[src/rtl/btn_evt_pkg.sv]
// rtl/btn_evt_pkg.sv - shared state encodings and 100 MHz timing defaults for the button event decoder
package btn_evt_pkg;

  localparam logic [1:0] IDLE  = 2'd0;
  localparam logic [1:0] PRESS = 2'd1;
  localparam logic [1:0] HOLD  = 2'd2;

  typedef enum logic [1:0] {
    ST_IDLE  = IDLE,
    ST_PRESS = PRESS,
    ST_HOLD  = HOLD
  } state_e;

  localparam int DEF_LONG_CYCLES   = 50_000_000;
  localparam int DEF_REPEAT_CYCLES = 10_000_000;
  localparam int DEF_CNT_W         = 26;

endpackage

[src/rtl/btn_evt_timer.sv]
// rtl/btn_evt_timer.sv - hold-time counter with a registered terminal-count flag
module btn_evt_timer #(
  parameter int CNT_W = 26
) (
  input  logic             clk,
  input  logic             rst_n,
  input  logic             clear,
  input  logic             enable,
  input  logic [CNT_W-1:0] terminal,
  output logic             hit
);

  logic [CNT_W-1:0] cnt_q;
  logic [CNT_W-1:0] cnt_n;

  always_comb begin
    cnt_n = cnt_q;
    if (clear) begin
      cnt_n = '0;
    end else if (enable) begin
      cnt_n = cnt_q + CNT_W'(1);
    end
  end

  // hit mirrors (cnt == terminal) for the value being loaded, so the FSM sees it without a compare delay
  always_ff @(posedge clk or negedge rst_n) begin
    if (!rst_n) begin
      cnt_q <= '0;
      hit   <= 1'b0;
    end else begin
      cnt_q <= cnt_n;
      hit   <= (cnt_n == terminal);
    end
  end

endmodule

[src/rtl/button_event_decoder.sv]
// rtl/button_event_decoder.sv - press/release/click/long/repeat pulse decoder for a debounced button
// Optional HOLD auto-repeat is built only when BTN_EVT_REPEAT_EN is defined.
module button_event_decoder
  import btn_evt_pkg::*;
#(
  parameter int LONG_CYCLES   = DEF_LONG_CYCLES,
  parameter int REPEAT_CYCLES = DEF_REPEAT_CYCLES,
  parameter int CNT_W         = DEF_CNT_W
) (
  input  logic clk,
  input  logic rst_n,
  input  logic debounced,
  output logic press,
  output logic release_evt,
  output logic short_click,
  output logic long_press,
  output logic repeat_evt,
  output logic holding
);

  if (LONG_CYCLES < 2) begin : g_bad_long
    $error("LONG_CYCLES must be at least 2");
  end
  if (REPEAT_CYCLES < 2) begin : g_bad_repeat
    $error("REPEAT_CYCLES must be at least 2");
  end

  state_e           state_q;
  state_e           state_n;
  logic             clear;
  logic             enable;
  logic             hit;
  logic [CNT_W-1:0] terminal;
  logic             press_n;
  logic             release_n;
  logic             short_n;
  logic             long_n;
  logic             repeat_n;

  // Terminal tracks the current state; every state change also clears, so hit never leaks across states.
`ifdef BTN_EVT_REPEAT_EN
  assign terminal = (state_q == ST_HOLD) ? CNT_W'(REPEAT_CYCLES - 1) : CNT_W'(LONG_CYCLES - 1);
`else
  assign terminal = CNT_W'(LONG_CYCLES - 1);
`endif

  btn_evt_timer #(
    .CNT_W(CNT_W)
  ) u_timer (
    .clk     (clk),
    .rst_n   (rst_n),
    .clear   (clear),
    .enable  (enable),
    .terminal(terminal),
    .hit     (hit)
  );

  always_comb begin
    state_n   = state_q;
    clear     = 1'b0;
    enable    = 1'b0;
    press_n   = 1'b0;
    release_n = 1'b0;
    short_n   = 1'b0;
    long_n    = 1'b0;
    repeat_n  = 1'b0;
    case (state_q)
      ST_IDLE: begin
        if (debounced) begin
          state_n = ST_PRESS;
          press_n = 1'b1;
          clear   = 1'b1;
        end
      end
      ST_PRESS: begin
        if (!debounced) begin
          state_n   = ST_IDLE;
          release_n = 1'b1;
          short_n   = 1'b1;
          clear     = 1'b1;
        end else if (hit) begin
          state_n = ST_HOLD;
          long_n  = 1'b1;
          clear   = 1'b1;
        end else begin
          enable = 1'b1;
        end
      end
      ST_HOLD: begin
        if (!debounced) begin
          state_n   = ST_IDLE;
          release_n = 1'b1;
          clear     = 1'b1;
        end
`ifdef BTN_EVT_REPEAT_EN
        else if (hit) begin
          repeat_n = 1'b1;
          clear    = 1'b1;
        end else begin
          enable = 1'b1;
        end
`endif
      end
      default: begin
        state_n = ST_IDLE;
        clear   = 1'b1;
      end
    endcase
  end

  always_ff @(posedge clk or negedge rst_n) begin
    if (!rst_n) begin
      state_q     <= ST_IDLE;
      press       <= 1'b0;
      release_evt <= 1'b0;
      short_click <= 1'b0;
      long_press  <= 1'b0;
      repeat_evt  <= 1'b0;
      holding     <= 1'b0;
    end else begin
      state_q     <= state_n;
      press       <= press_n;
      release_evt <= release_n;
      short_click <= short_n;
      long_press  <= long_n;
      repeat_evt  <= repeat_n;
      holding     <= (state_n == ST_HOLD);
    end
  end

endmodule

[config.mk]
export PLATFORM = asap7
export DESIGN_NAME = button_event_decoder
export DESIGN_NICKNAME = d
export VERILOG_FILES = /design/src/rtl/btn_evt_pkg.sv /design/src/rtl/btn_evt_timer.sv /design/src/rtl/button_event_decoder.sv
export SDC_FILE = /design/constraint.sdc
export NUM_CORES = 1
export LEC_CHECK = 0
export ABC_CLOCK_PERIOD_IN_PS = 370
export BUFFER_PORTS_ARGS = -buffer_cell BUFx4_ASAP7_75t_R
export CAP_MARGIN = 30
export CORE_ASPECT_RATIO = 2
export CORE_MARGIN = 2.5
export CORE_UTILIZATION = 45
export CORNER = BC
export CTS_BUF_LIST = BUFx4_ASAP7_75t_R
export DETAILED_ROUTE_END_ITERATION = 16
export PLACE_DENSITY = 0.61
export SLEW_MARGIN = 20
export SYNTH_ARGS = -nofsm -noshare
export SYNTH_HDL_FRONTEND = slang
export SYNTH_HIERARCHICAL = 1
export SYNTH_MINIMUM_KEEP_SIZE = 0
export SYNTH_SLANG_ARGS = --single-unit
[constraint.sdc]
# times in ps, capacitances in fF
create_clock -name clk -period 370 [get_ports clk]
set_input_delay 74 -clock clk [delete_from_list [all_inputs] [get_ports clk]]
set_output_delay 74 -clock clk [all_outputs]
set_load 0.5 [all_outputs]
==> results of run 1 <==
-- stage by stage --
stage | worst slack (ps) | instance area [um2] | power, mW
floorplan | 27.6 | 35.3 | 0.110
global placement | 21.4 | 38.5 | 0.117
detailed placement | 21.9 | 38.5 | 0.117
CTS | 29.4 | 39.3 | 0.212
global route | 16.9 | 39.3 | 0.219
finish | 26.2 | 39.3 | 0.210
-- Yosys cell counts --
| master | number | area share [%] |
|---|---|---|
| AND2x2 | 9 | 2.4 |
| AND2x4 | 2 | 0.90 |
| AND3x1 | 15 | 4.0 |
| AND3x2 | 2 | 0.63 |
| AND4x1 | 5 | 1.6 |
| AND4x2 | 1 | 0.36 |
| AND5x1 | 5 | 1.8 |
| AND5x2 | 1 | 0.90 |
| AO21x1 | 7 | 1.9 |
| AOI21x1 | 2 | 0.72 |
| AOI221x1 | 2 | 1.3 |
| BUFx2 | 7 | 1.6 |
| BUFx6f | 1 | 0.45 |
| DFFASRHQNx1 | 33 | 38 |
| INVx1 | 19 | 2.6 |
| INVx3 | 1 | 0.22 |
| INVx4 | 1 | 0.27 |
| NAND2x1 | 7 | 1.9 |
| NAND3x1 | 1 | 0.49 |
| NOR2x1 | 11 | 3.0 |
| NOR3x1 | 3 | 1.5 |
| OA211x2 | 5 | 1.8 |
| OA21x2 | 3 | 0.94 |
| OA33x2 | 1 | 0.45 |
| OAI21x1 | 11 | 3.9 |
| OR2x2 | 8 | 2.2 |
| OR3x1 | 13 | 3.5 |
| OR4x1 | 12 | 3.8 |
| OR4x2 | 1 | 0.36 |
| OR5x1 | 7 | 2.5 |
| TIEHIx1 | 2 | 0.27 |
| TIELOx1 | 1 | 0.13 |
| XNOR2x2 | 23 | 11 |
| XOR2x2 | 4 | 2.0 |
-- power by group through the flow --
stage	registers (mW)	logic [mW]	clock network [mW]
after global routing	0.0793	0.0381	0.101
after global placement	0.0813	0.0361	0
after floorplan	0.0814	0.0283	0
after CTS	0.0793	0.0361	0.0970
final	0.0793	0.0360	0.0950
after detailed placement	0.0814	0.0361	0
-- kinds of logic (layout without fill, tap and decap cells) --
logic type | after synthesis | in the layout | share of synthesized area [%]
and+or+nand+nor | 103 | 103 | 31.7
other | 3 | 67 | 0.404
xor gates and xnor gates | 27 | 27 | 13.3
DFF | 33 | 33 | 38.5
AOI/OAI and AO/OA | 31 | 31 | 11.0
buffers and inverters | 29 | 43 | 5.07
-- final timing paths --
check / from / to
hold reg to reg: u_timer/hit$_DFF_PN0_ / long_press$_DFF_PN0_
max in group asynchronous: rst_n / u_timer/cnt_q[14]$_DFF_PN0_
setup reg to reg: state_q[0]$_DFF_PN0_ / u_timer/hit$_DFF_PN0_
min in group clk: u_timer/hit$_DFF_PN0_ / long_press$_DFF_PN0_
hold / removal: rst_n / u_timer/cnt_q[3]$_DFF_PN0_
setup / recovery: state_q[0]$_DFF_PN0_ / u_timer/hit$_DFF_PN0_
-- layout make-up --
type	count	area, um2	area share [%]
Tie cell	67	2.93	7.46
Timing Repair Buffer	14	1.33	3.38
Clock buffer	8	0.816	2.08
Sequential cell	33	12.5	31.8
Inverter	21	0.991	2.52
Tap cell	86	2.51	6.38
Multi-Input combinational cell	161	18.2	46.3
-- layer usage --
layer | GRT usage, % | up-vias
M1 | - | 886
M2 | 6.59 | 1256
M3 | 11.0 | 86
M4 | 1.11 | 18
M5 | 1.52 | 0
M6 | 0 | 0
M7 | 0 | -
-- state kept, by name, summed over array words and instances, names as in the netlist --
signal / flops
holding: 1
long_press: 1
press: 1
release_evt: 1
short_click: 1
state_q: 1
u_timer/cnt_q: 26
u_timer/hit: 1
==> results_tabular.tex, run 1 <==
\begin{tabular}{lr}
\hline
Metric & Value \\
\hline
\multicolumn{2}{l}{\textbf{Clocking}} \\
\quad Setup Fix Bufs, Post-CTS & 0 \\
\quad CTS Root Buffer Type & BUFx4 \\
\quad Clock latency on the worst-skew pair & 41 ps \\
\quad Number of clock sinks seen by CTS & 33 \\
\quad Number of hold buffers added after CTS & 0 \\
\quad Total number of H-tree levels & 2 \\
\quad CTS buffer count & 5 \\
\quad Clock tree from TritonCTS & done \\
\quad Gates resized, CTS repair & 0 \\
\quad Number of buffers on the longest clock path & 2 \\
\quad Clock slew at reported path FFs & 15 ps \\
\multicolumn{2}{l}{\textbf{Timing}} \\
\quad Worst setup skew after layout & 2.18 ps \\
\quad Tcrit/Tclk final & just over 90\% \\
\quad Final hold vios & 0 \\
\quad Tightest hold margin & 42.1 ps \\
\quad Maximum operating frequency & 2910 MHz \\
\quad Count of endpoints failing setup in the final report & 0 \\
\quad Max\_slew headroom & 71.0\% \\
\quad TNS Setup & 0 ps \\
\quad Unrepaired setup endpoints after global routing & false \\
\quad Least-Margin Pin Slew & 92.9 ps \\
\quad Final Slew Violations & 0 \\
\quad Final critical path time including I/O delays and setup & 344 ps \\
\multicolumn{2}{l}{\textbf{GRT}} \\
\quad Aggregate global-route resource usage & roughly 4.3\% \\
\quad Vias in the first global route & 1988 \\
\quad First-pass GRT wire length & 986 um \\
\quad GR Overflow Total & 0 \\
\quad Maximum number of pins on one net before global-route repair & 34 \\
\multicolumn{2}{l}{\textbf{Routing}} \\
\quad Total detailed-routing wirelength & approximately 650 um \\
\quad Highest signal layer in the routed design & M5 \\
\quad Total via count in the routed design & 2246 \\
\quad Detailed Route Iter0 Violations & 74 \\
\quad Detailed-routed wire length on M3 & 403 um \\
\quad M2 WL & between 150 and 200 um \\
\quad Antenna-violating nets left & 0 \\
\quad Drc violations & 0 \\
\quad Routed wl M4 & 27 um \\
\quad Via density & approximately 5.8 \\
\quad Number of iterations in the first detailed-routing pass & 3 \\
\quad Average wire per standard cell & approximately 1.7 um \\
\multicolumn{2}{l}{\textbf{Layout}} \\
\quad Count of inserted antenna diode cells & 0 \\
\quad Area Overhead vs Synth & 20.9\% \\
\quad Number of fill cells & about 410 \\
\quad Final instance count without filler cells & 390 \\
\quad Highest-count cells in the layout ignoring fill and taps & TIEHIx1, DFFASRHQNx1, XNOR2x2, INVx1 \\
\quad Fraction of the core area covered by cells at the end of the flow & about 57\% \\
\quad Ratio of cells with drive above 1 in the final layout & 27.6\% \\
\quad Most common cell after layout, fill and taps aside & TIEHIx1 \\
\quad Number of nets in the finished design & 306 \\
\multicolumn{2}{l}{\textbf{Worst setup path}} \\
\quad Arrival time reported for the critical path endpoint & roughly 370 ps \\
\quad Largest stage delay, worst path & 50 ps \\
\quad Type of element capturing the critical path & flop \\
\quad Crit path buf inv count & 3 \\
\quad Kind of launch point of the worst setup path & flop \\
\quad Critical-path cell with the highest stage delay & DFFASRHQNx1 \\
\quad Length in cells of the worst reg-to-reg path & 12 \\
\quad Most prevalent standard cell on the critical path & OR5x1 \\
\quad Required time of the worst setup path & 398 ps \\
\quad Total number of cells along the worst setup path & 12 \\
\quad Worst setup slack for register-to-register paths & 26 ps \\
\quad Path type of the worst setup path & flop to flop \\
\quad Ordered cell list for the critical path & INVx3 > AND3x2 > AND2x4 > INVx1 > OR5x1 > BUFx3 > OR5x1 > AOI221x1 > XNOR2x2 > AND5x2 > AND4x1 > AND4x2 \\
\quad Critical Path Fanout Max & 14 \\
\quad CP top delay family & simple AND/OR/NAND/NOR gates \\
\multicolumn{2}{l}{\textbf{Yosys}} \\
\quad Sequential-to-total area share from yosys stat & 38.5\% \\
\quad Post-synthesis cell count & 226 \\
\quad Synth unique cells & 34 \\
\quad Per-instance average area after synthesis & 0.144 um2 \\
\quad Synth Cell Area & 32.5 um2 \\
\quad Number of synthesized register bits & 33 \\
\quad Total of warnings raised by yosys & 33 \\
\multicolumn{2}{l}{\textbf{Die}} \\
\quad Die Outline Area & 187 um2 \\
\quad Cell row count & 43 \\
\quad Vert. Die Dim & 17.0 um \\
\quad I/O pin count & 9 \\
\quad Area inside the core boundary & 69.0 um2 \\
\quad Overall die width & roughly 11 um \\
\quad Initial standard-cell utilization of the core & 47.1\% \\
\multicolumn{2}{l}{\textbf{Power}} \\
\quad Part of the power in registers & 37.7\% \\
\quad Sw Ratio & 31.2\% \\
\quad Portion of total power attributed to the clock network & 45.2\% \\
\quad Switch Pwr & 0.0656 mW \\
\quad Internal power component & 0.145 mW \\
\quad P per Cell Area & 5350 nW/um2 \\
\quad Standby leakage power & 18.8 nW \\
\quad Worst-case vdd ir drop & between 2000 and 2500 uV \\
\quad Logic gate share of total power & 17.1\% \\
\multicolumn{2}{l}{\textbf{Place}} \\
\quad Detailed Place HPWL & 518 um \\
\quad Count of placed standard cells including taps & 382 \\
\quad Global placer's final weighted congestion & 0.506 \\
\quad Port Buffers & 7 \\
\multicolumn{2}{l}{\textbf{Job}} \\
\quad Number of violations of the max-capacitance limit & 0 \\
\multicolumn{2}{l}{\textbf{Outcome}} \\
\quad Status & finished clean \\
\multicolumn{2}{l}{\textbf{Hold path}} \\
\quad Type of the most critical hold path & primary input to async pin \\
\hline
\end{tabular}
Power figures use the tool's default switching activity.
==> run 2: changes to the inputs <==
--- a/config.mk
+++ b/config.mk
@@ -6,7 +6,7 @@
 export NUM_CORES = 1
 export LEC_CHECK = 0
 export ABC_CLOCK_PERIOD_IN_PS = 370
-export BUFFER_PORTS_ARGS = -buffer_cell BUFx4_ASAP7_75t_R
+export BUFFER_PORTS_ARGS = -buffer_cell BUFx2_ASAP7_75t_R
 export CAP_MARGIN = 30
 export CORE_ASPECT_RATIO = 2
 export CORE_MARGIN = 2.5
==> run 2 against run 1 <==
Clock-buffer cell count stayed put. Largest cell class unchanged. Highest routed layer unchanged. Utilization down 0.30 points. Critical path type unchanged. Clock power grew 1%. Final cell count stayed put. Fmax rose by 1.3%. Combinational power down 1%. Largest power group unchanged. Critical path depth unchanged. Non-clock buffer count stayed put. Sequential share of layout area is 0.17 points higher. Sequential cell count unchanged.
==> results_tabular.tex, run 2 (synthesized netlist as in run 1, its figures left out) <==
\begin{tabular}{lr}
\hline
Metric & Value \\
\hline
\multicolumn{2}{l}{\textbf{Outcome}} \\
\quad Status & finished clean (unchanged) \\
\multicolumn{2}{l}{\textbf{Timing}} \\
\quad Unrepaired setup endpoints after global routing & false (unchanged) \\
\quad Tcrit/Tclk final & 91.7\% (was 92.9\%) \\
\quad Max\_slew headroom & 66.8\% (was 71.0\%) \\
\quad Final hold vios & 0 (unchanged) \\
\quad Tightest hold margin & 47.7 ps (was 42.1 ps) \\
\quad Final worst-path setup slack & 30.6 ps (was 26.2 ps) \\
\quad Final critical path time including I/O delays and setup & 339 ps (was 344 ps) \\
\quad Least-Margin Pin Slew & 106 ps (was 92.9 ps) \\
\quad Worst setup skew after layout & 1.86 ps (was 2.18 ps) \\
\quad Count of endpoints failing setup in the final report & 0 (unchanged) \\
\quad Final Slew Violations & 0 (unchanged) \\
\quad Maximum operating frequency & 2950 MHz (was 2910 MHz) \\
\quad TNS Setup & 0 ps (unchanged) \\
\multicolumn{2}{l}{\textbf{Place}} \\
\quad Global placer's final weighted congestion & 0.508 (was 0.506) \\
\quad Port Buffers & 7 (unchanged) \\
\quad Detailed Place HPWL & 536 um (was 518 um) \\
\quad Worst setup slack after placement & 24.1 ps (was 21.9 ps) \\
\multicolumn{2}{l}{\textbf{Hold path}} \\
\quad Type of the most critical hold path & flop to flop (was primary input to async pin) \\
\multicolumn{2}{l}{\textbf{Power}} \\
\quad Internal power component & 0.144 mW (was 0.145 mW) \\
\quad Sw Ratio & 31.7\% (was 31.2\%) \\
\quad P per Cell Area & 5400 nW/um2 (was 5350 nW/um2) \\
\quad Part of the power in registers & 37.6\% (was 37.7\%) \\
\quad Worst-case vdd ir drop & 1860 uV (was 2010 uV) \\
\quad Standby leakage power & 18.6 nW (was 18.8 nW) \\
\quad Switch Pwr & 0.0669 mW (was 0.0656 mW) \\
\quad Logic gate share of total power & 16.8\% (was 17.1\%) \\
\quad Portion of total power attributed to the clock network & 45.6\% (was 45.2\%) \\
\multicolumn{2}{l}{\textbf{Clocking}} \\
\quad CTS Root Buffer Type & BUFx4 (unchanged) \\
\quad Total number of H-tree levels & 2 (unchanged) \\
\quad Number of hold buffers added after CTS & 0 (unchanged) \\
\quad CTS buffer count & 5 (unchanged) \\
\quad Gates resized, CTS repair & 0 (unchanged) \\
\quad Clock tree from TritonCTS & done (unchanged) \\
\quad Number of clock sinks seen by CTS & 33 (unchanged) \\
\quad Number of buffers on the longest clock path & 2 (unchanged) \\
\quad Clock latency on the worst-skew pair & 41 ps (about the same) \\
\quad Clock slew at reported path FFs & 15 ps (about the same) \\
\quad Setup Fix Bufs, Post-CTS & 0 (unchanged) \\
\multicolumn{2}{l}{\textbf{Layout}} \\
\quad Number of nets in the finished design & 306 (unchanged) \\
\quad Ratio of cells with drive above 1 in the final layout & 27.6\% (unchanged) \\
\quad Register with the most flip-flops & u\_timer/cnt\_q (unchanged) \\
\quad Area Overhead vs Synth & 20.3\% (was 20.9\%) \\
\quad Most common cell after layout, fill and taps aside & TIEHIx1 (unchanged) \\
\quad Highest-count cells in the layout ignoring fill and taps & TIEHIx1, DFFASRHQNx1, XNOR2x2, INVx1, AND3x1 (was TIEHIx1, DFFASRHQNx1, XNOR2x2, INVx1) \\
\quad Number of fill cells & 421 (was 409) \\
\quad Max reg flops & 26 (unchanged) \\
\quad Count of inserted antenna diode cells & 0 (unchanged) \\
\multicolumn{2}{l}{\textbf{GRT}} \\
\quad Maximum number of pins on one net before global-route repair & 34 (unchanged) \\
\quad Aggregate global-route resource usage & 4.50\% (was 4.25\%) \\
\quad First-pass GRT wire length & 1060 um (was 986 um) \\
\quad GR Overflow Total & 0 (unchanged) \\
\quad Vias in the first global route & 2195 (was 1988) \\
\multicolumn{2}{l}{\textbf{Routing}} \\
\quad Detailed Route Iter0 Violations & 58 (was 74) \\
\quad Drc violations & 0 (unchanged) \\
\quad Total via count in the routed design & 2270 (was 2246) \\
\quad Number of iterations in the first detailed-routing pass & 3 (unchanged) \\
\quad Antenna-violating nets left & 0 (unchanged) \\
\quad Average wire per standard cell & 1.75 um (was 1.66 um) \\
\quad Total detailed-routing wirelength & 681 um (was 649 um) \\
\quad Via density & 5.82 (was 5.76) \\
\multicolumn{2}{l}{\textbf{Die}} \\
\quad Area inside the core boundary & 69.0 um2 (unchanged) \\
\quad Vert. Die Dim & 17.0 um (unchanged) \\
\quad Initial standard-cell utilization of the core & 47.1\% (unchanged) \\
\quad Die Outline Area & 187 um2 (unchanged) \\
\quad Overall die width & 11.0 um (unchanged) \\
\quad Cell row count & 43 (unchanged) \\
\quad I/O pin count & 9 (unchanged) \\
\multicolumn{2}{l}{\textbf{Worst setup path}} \\
\quad Path type of the worst setup path & flop to flop (unchanged) \\
\quad Kind of launch point of the worst setup path & flop (unchanged) \\
\quad Arrival time reported for the critical path endpoint & 367 ps (was 371 ps) \\
\quad Critical Path Fanout Max & 14 (unchanged) \\
\quad Required time of the worst setup path & 398 ps (about the same) \\
\quad Type of element capturing the critical path & flop (unchanged) \\
\multicolumn{2}{l}{\textbf{Job}} \\
\quad Number of violations of the max-capacitance limit & 0 (unchanged) \\
\hline
\end{tabular}
run 2: cell types whose count changed in the layout (fill, tap and decap cells not counted):
| cell | delta |
|---|---|
| BUFx4 | -7 |
| BUFx2 | +7 |
run 2: layout make-up:
type,instances,area [um2],share of cell area [%]
Tie cell,67,2.93,7.50
Sequential cell,33,12.5,32.0
Tap cell,86,2.51,6.42
Inverter,21,0.991,2.54
Multi-Input combinational cell,161,18.2,46.6
Timing Repair Buffer,14,1.12,2.87
Clock buffer,8,0.816,2.09
run 2: worst max-delay path: stages, from the launching register on:
cell and delay (ps):
DFFASRHQNx1 50, INVx3 10, AND3x2 25, AND2x4 17, INVx1 12, OR5x1 32
BUFx3 25, OR5x1 34, AOI221x1 18, XNOR2x2 24, AND5x2 29, AND4x1 23
AND4x2 25
run 2: final timing paths:
check | to | cells after the start | startpoint | slack, ps
worst max-delay path | u_timer/hit$_DFF_PN0_ | 12 | state_q[0]$_DFF_PN0_ | 31
worst min-delay path | long_press$_DFF_PN0_ | 2 | u_timer/hit$_DFF_PN0_ | 48
worst max register to register | u_timer/hit$_DFF_PN0_ | 12 | state_q[0]$_DFF_PN0_ | 31
worst min register to register | long_press$_DFF_PN0_ | 2 | u_timer/hit$_DFF_PN0_ | 48
max in group asynchronous | u_timer/cnt_q[8]$_DFF_PN0_ | 1 | rst_n | 299
min in group asynchronous | u_timer/cnt_q[3]$_DFF_PN0_ | 1 | rst_n | 50
run 2: power by group through the flow:
stage / Sequential (mW) / Combinational [mW] / Clock [mW]
after floorplan: 0.0814 / 0.0283 / 0
after global placement: 0.0813 / 0.0353 / 0
after detailed placement: 0.0814 / 0.0353 / 0
after CTS: 0.0793 / 0.0354 / 0.0975
after global routing: 0.0793 / 0.0373 / 0.102
final: 0.0793 / 0.0355 / 0.0962
run 2: stage by stage:
step,util (%),instance area [um2],std cells,power (mW)
final,56.7,39.1,390,0.211
after global routing,56.7,39.1,390,0.218
after CTS,56.7,39.1,390,0.212
after detailed placement,55.5,38.3,382,0.117
after global placement,55.5,38.3,382,0.117
after floorplan,-,35.3,290,0.110
run 2: routing by layer:
metal  vias to the layer above  wire (um)  GRT usage, %
M3                          77        433          11.8
M7                           -          0             0
M4                          18         27          1.06
M5                           0         21          1.83
M1                         886          -             -
M2                        1289        198          6.64
M6                           0          0             0
==> run 3: changes to the inputs <==
--- a/config.mk
+++ b/config.mk
@@ -8,7 +8,7 @@
 export ABC_CLOCK_PERIOD_IN_PS = 370
 export BUFFER_PORTS_ARGS = -buffer_cell BUFx2_ASAP7_75t_R
 export CAP_MARGIN = 30
-export CORE_ASPECT_RATIO = 2
+export CORE_ASPECT_RATIO = 1.5
 export CORE_MARGIN = 2.5
 export CORE_UTILIZATION = 45
 export CORNER = BC
==> run 3 against run 2 <==
Worst setup slack worse by 6.0 ps. Utilization shrank 0.24 points. Hold slack improved by 0.30 ps. Fmax shrank 1.7%. Largest power group unchanged. Highest routed layer unchanged.
==> results_tabular.tex, run 3 (synthesized netlist as in run 1, its figures left out) <==
\begin{tabular}{lr}
\hline
Metric & Value \\
\hline
\multicolumn{2}{l}{\textbf{Timing}} \\
\quad Tcrit/Tclk final & 93.4\% (was 91.7\%) \\
\quad Tightest hold margin & 48.0 ps (was 47.7 ps) \\
\quad Least-Margin Pin Slew & 108 ps (was 106 ps) \\
\quad Final hold vios & 0 (unchanged) \\
\quad Worst setup skew after layout & 2.85 ps (was 1.86 ps) \\
\quad Max\_slew headroom & 66.2\% (was 66.8\%) \\
\quad Unrepaired setup endpoints after global routing & false (unchanged) \\
\quad Maximum operating frequency & 2890 MHz (was 2950 MHz) \\
\quad TNS Setup & 0 ps (unchanged) \\
\quad Final critical path time including I/O delays and setup & 345 ps (was 339 ps) \\
\quad Final Slew Violations & 0 (unchanged) \\
\quad Count of endpoints failing setup in the final report & 0 (unchanged) \\
\multicolumn{2}{l}{\textbf{Layout}} \\
\quad Area Overhead vs Synth & 19.0\% (was 20.3\%) \\
\quad Max reg flops & 26 (unchanged) \\
\quad Count of inserted antenna diode cells & 0 (unchanged) \\
\quad Number of nets in the finished design & 306 (unchanged) \\
\quad Most common cell after layout, fill and taps aside & TIEHIx1 (unchanged) \\
\quad Ratio of cells with drive above 1 in the final layout & 27.6\% (unchanged) \\
\quad Fraction of the core area covered by cells at the end of the flow & 56.4\% (was 56.7\%) \\
\quad Register with the most flip-flops & u\_timer/cnt\_q (unchanged) \\
\quad Highest-count cells in the layout ignoring fill and taps & TIEHIx1, DFFASRHQNx1, XNOR2x2, INVx1, AND3x1 (unchanged) \\
\quad Number of fill cells & 429 (was 421) \\
\quad Final Cell Area & 38.7 um2 (was 39.1 um2) \\
\multicolumn{2}{l}{\textbf{Clocking}} \\
\quad Number of hold buffers added after CTS & 0 (unchanged) \\
\quad CTS buffer count & 5 (unchanged) \\
\quad Clock tree from TritonCTS & done (unchanged) \\
\quad Clock slew at reported path FFs & 17 ps (was 15 ps) \\
\quad CTS Root Buffer Type & BUFx4 (unchanged) \\
\quad Number of clock sinks seen by CTS & 33 (unchanged) \\
\quad Clock latency on the worst-skew pair & 42 ps (was 41 ps) \\
\quad Total number of H-tree levels & 2 (unchanged) \\
\quad Gates resized, CTS repair & 0 (unchanged) \\
\quad Number of buffers on the longest clock path & 2 (unchanged) \\
\quad Setup Fix Bufs, Post-CTS & 0 (unchanged) \\
\multicolumn{2}{l}{\textbf{Worst setup path}} \\
\quad Path type of the worst setup path & flop to flop (unchanged) \\
\quad Ordered cell list for the critical path & INVx3 > AND3x2 > AND2x4 > INVx1 > OR5x1 > BUFx3 > OR4x1 > XNOR2x2 > OR3x1 > AND5x1 > AND4x1 > AND4x2 (was INVx3 > AND3x2 > AND2x4 > INVx1 > OR5x1 > BUFx3 > OR5x1 > AOI221x1 > XNOR2x2 > AND5x2 > AND4x1 > AND4x2) \\
\quad Kind of launch point of the worst setup path & flop (unchanged) \\
\quad Crit path buf inv count & 3 (unchanged) \\
\quad Required time of the worst setup path & 400 ps (was 398 ps) \\
\quad Type of element capturing the critical path & flop (unchanged) \\
\quad Arrival time reported for the critical path endpoint & 376 ps (was 367 ps) \\
\quad Largest stage delay, worst path & 60 ps (was 50 ps) \\
\quad CP top delay family & simple AND/OR/NAND/NOR gates (unchanged) \\
\quad Critical Path Fanout Max & 14 (unchanged) \\
\quad Critical-path cell with the highest stage delay & DFFASRHQNx1 (unchanged) \\
\multicolumn{2}{l}{\textbf{Die}} \\
\quad Die Outline Area & 184 um2 (was 187 um2) \\
\quad I/O pin count & 9 (unchanged) \\
\quad Overall die width & 11.9 um (was 11.0 um) \\
\quad Vert. Die Dim & 15.4 um (was 17.0 um) \\
\quad Cell row count & 37 (was 43) \\
\quad Area inside the core boundary & 68.5 um2 (was 69.0 um2) \\
\quad Initial standard-cell utilization of the core & 47.4\% (was 47.1\%) \\
\multicolumn{2}{l}{\textbf{Power}} \\
\quad Standby leakage power & 18.6 nW (about the same) \\
\quad Worst-case vdd ir drop & 1980 uV (was 1860 uV) \\
\quad P per Cell Area & 5240 nW/um2 (was 5400 nW/um2) \\
\multicolumn{2}{l}{\textbf{Place}} \\
\quad Global placer's final weighted congestion & 0.535 (was 0.508) \\
\quad Port Buffers & 7 (unchanged) \\
\quad Area of placed instances & 37.9 um2 (was 38.3 um2) \\
\quad Detailed Place HPWL & 483 um (was 536 um) \\
\multicolumn{2}{l}{\textbf{GRT}} \\
\quad Aggregate global-route resource usage & 4.26\% (was 4.50\%) \\
\quad GR Overflow Total & 0 (unchanged) \\
\quad First-pass GRT wire length & 1000 um (was 1060 um) \\
\quad Vias in the first global route & 2087 (was 2195) \\
\quad Maximum number of pins on one net before global-route repair & 34 (unchanged) \\
\multicolumn{2}{l}{\textbf{Job}} \\
\quad Number of violations of the max-capacitance limit & 0 (unchanged) \\
\multicolumn{2}{l}{\textbf{Routing}} \\
\quad Via density & 6.07 (was 5.82) \\
\quad Antenna-violating nets left & 0 (unchanged) \\
\quad Drc violations & 0 (unchanged) \\
\quad Routed wl M4 & 30 um (was 27 um) \\
\quad Number of iterations in the first detailed-routing pass & 4 (was 3) \\
\quad Detailed Route Iter0 Violations & 35 (was 58) \\
\quad Total via count in the routed design & 2294 (was 2270) \\
\quad Average wire per standard cell & 1.64 um (was 1.75 um) \\
\quad M2 WL & 214 um (was 198 um) \\
\quad Detailed-routed wire length on M3 & 366 um (was 433 um) \\
\quad Total detailed-routing wirelength & 621 um (was 681 um) \\
\multicolumn{2}{l}{\textbf{Hold path}} \\
\quad Type of the most critical hold path & flop to flop (unchanged) \\
\multicolumn{2}{l}{\textbf{Outcome}} \\
\quad Status & finished clean (unchanged) \\
\hline
\end{tabular}
-- run 3: worst paths after layout --
path,start,end,slack [ps],depth (start not counted)
worst max-delay path,state_q[0]$_DFF_PN0_,u_timer/hit$_DFF_PN0_,25,12
worst min register to register,u_timer/cnt_q[12]$_DFF_PN0_,u_timer/cnt_q[12]$_DFF_PN0_,48,1
worst max register to register,state_q[0]$_DFF_PN0_,u_timer/hit$_DFF_PN0_,25,12
max in group asynchronous,rst_n,u_timer/cnt_q[15]$_DFF_PN0_,299,1
worst min-delay path,u_timer/cnt_q[12]$_DFF_PN0_,u_timer/cnt_q[12]$_DFF_PN0_,48,1
min in group asynchronous,rst_n,u_timer/cnt_q[8]$_DFF_PN0_,50,1
-- run 3: layout make-up --
type                            count  area (um2)  area share [%]
Multi-Input combinational cell    161        18.2            47.1
Sequential cell                    33        12.5            32.4
Tie cell                           67        2.93            7.58
Tap cell                           74        2.16            5.58
Timing Repair Buffer               14        1.12            2.90
Inverter                           21       0.991            2.56
Clock buffer                        6       0.612            1.58
Clock inverter                      2       0.131           0.339
-- run 3: report_power, final --
part           switching [mW]  internal [mW]  leakage [nW]  total [mW]
Sequential            0.00174         0.0777          3.34      0.0794
Clock                  0.0478         0.0409         0.538      0.0887
Combinational          0.0200         0.0147          14.7      0.0347
-- run 3: per-stage QoR --
step	worst slack, ps	cells	power [mW]
final	24.5	378	0.203
after global routing	15.3	378	0.211
after CTS	25.3	378	0.205
after detailed placement	26.6	370	0.116
after global placement	27.2	370	0.116
after floorplan	27.6	290	0.110
-- run 3: metal layers --
layer | up-vias | share of wire, % | global-route usage (%)
M6 | 0 | 0 | 0
M4 | 12 | 4.8 | 1.22
M3 | 65 | 59 | 10.0
M1 | 886 | - | -
M2 | 1331 | 34 | 7.89
M7 | - | 0 | 0
M5 | 0 | 1.6 | 1.16
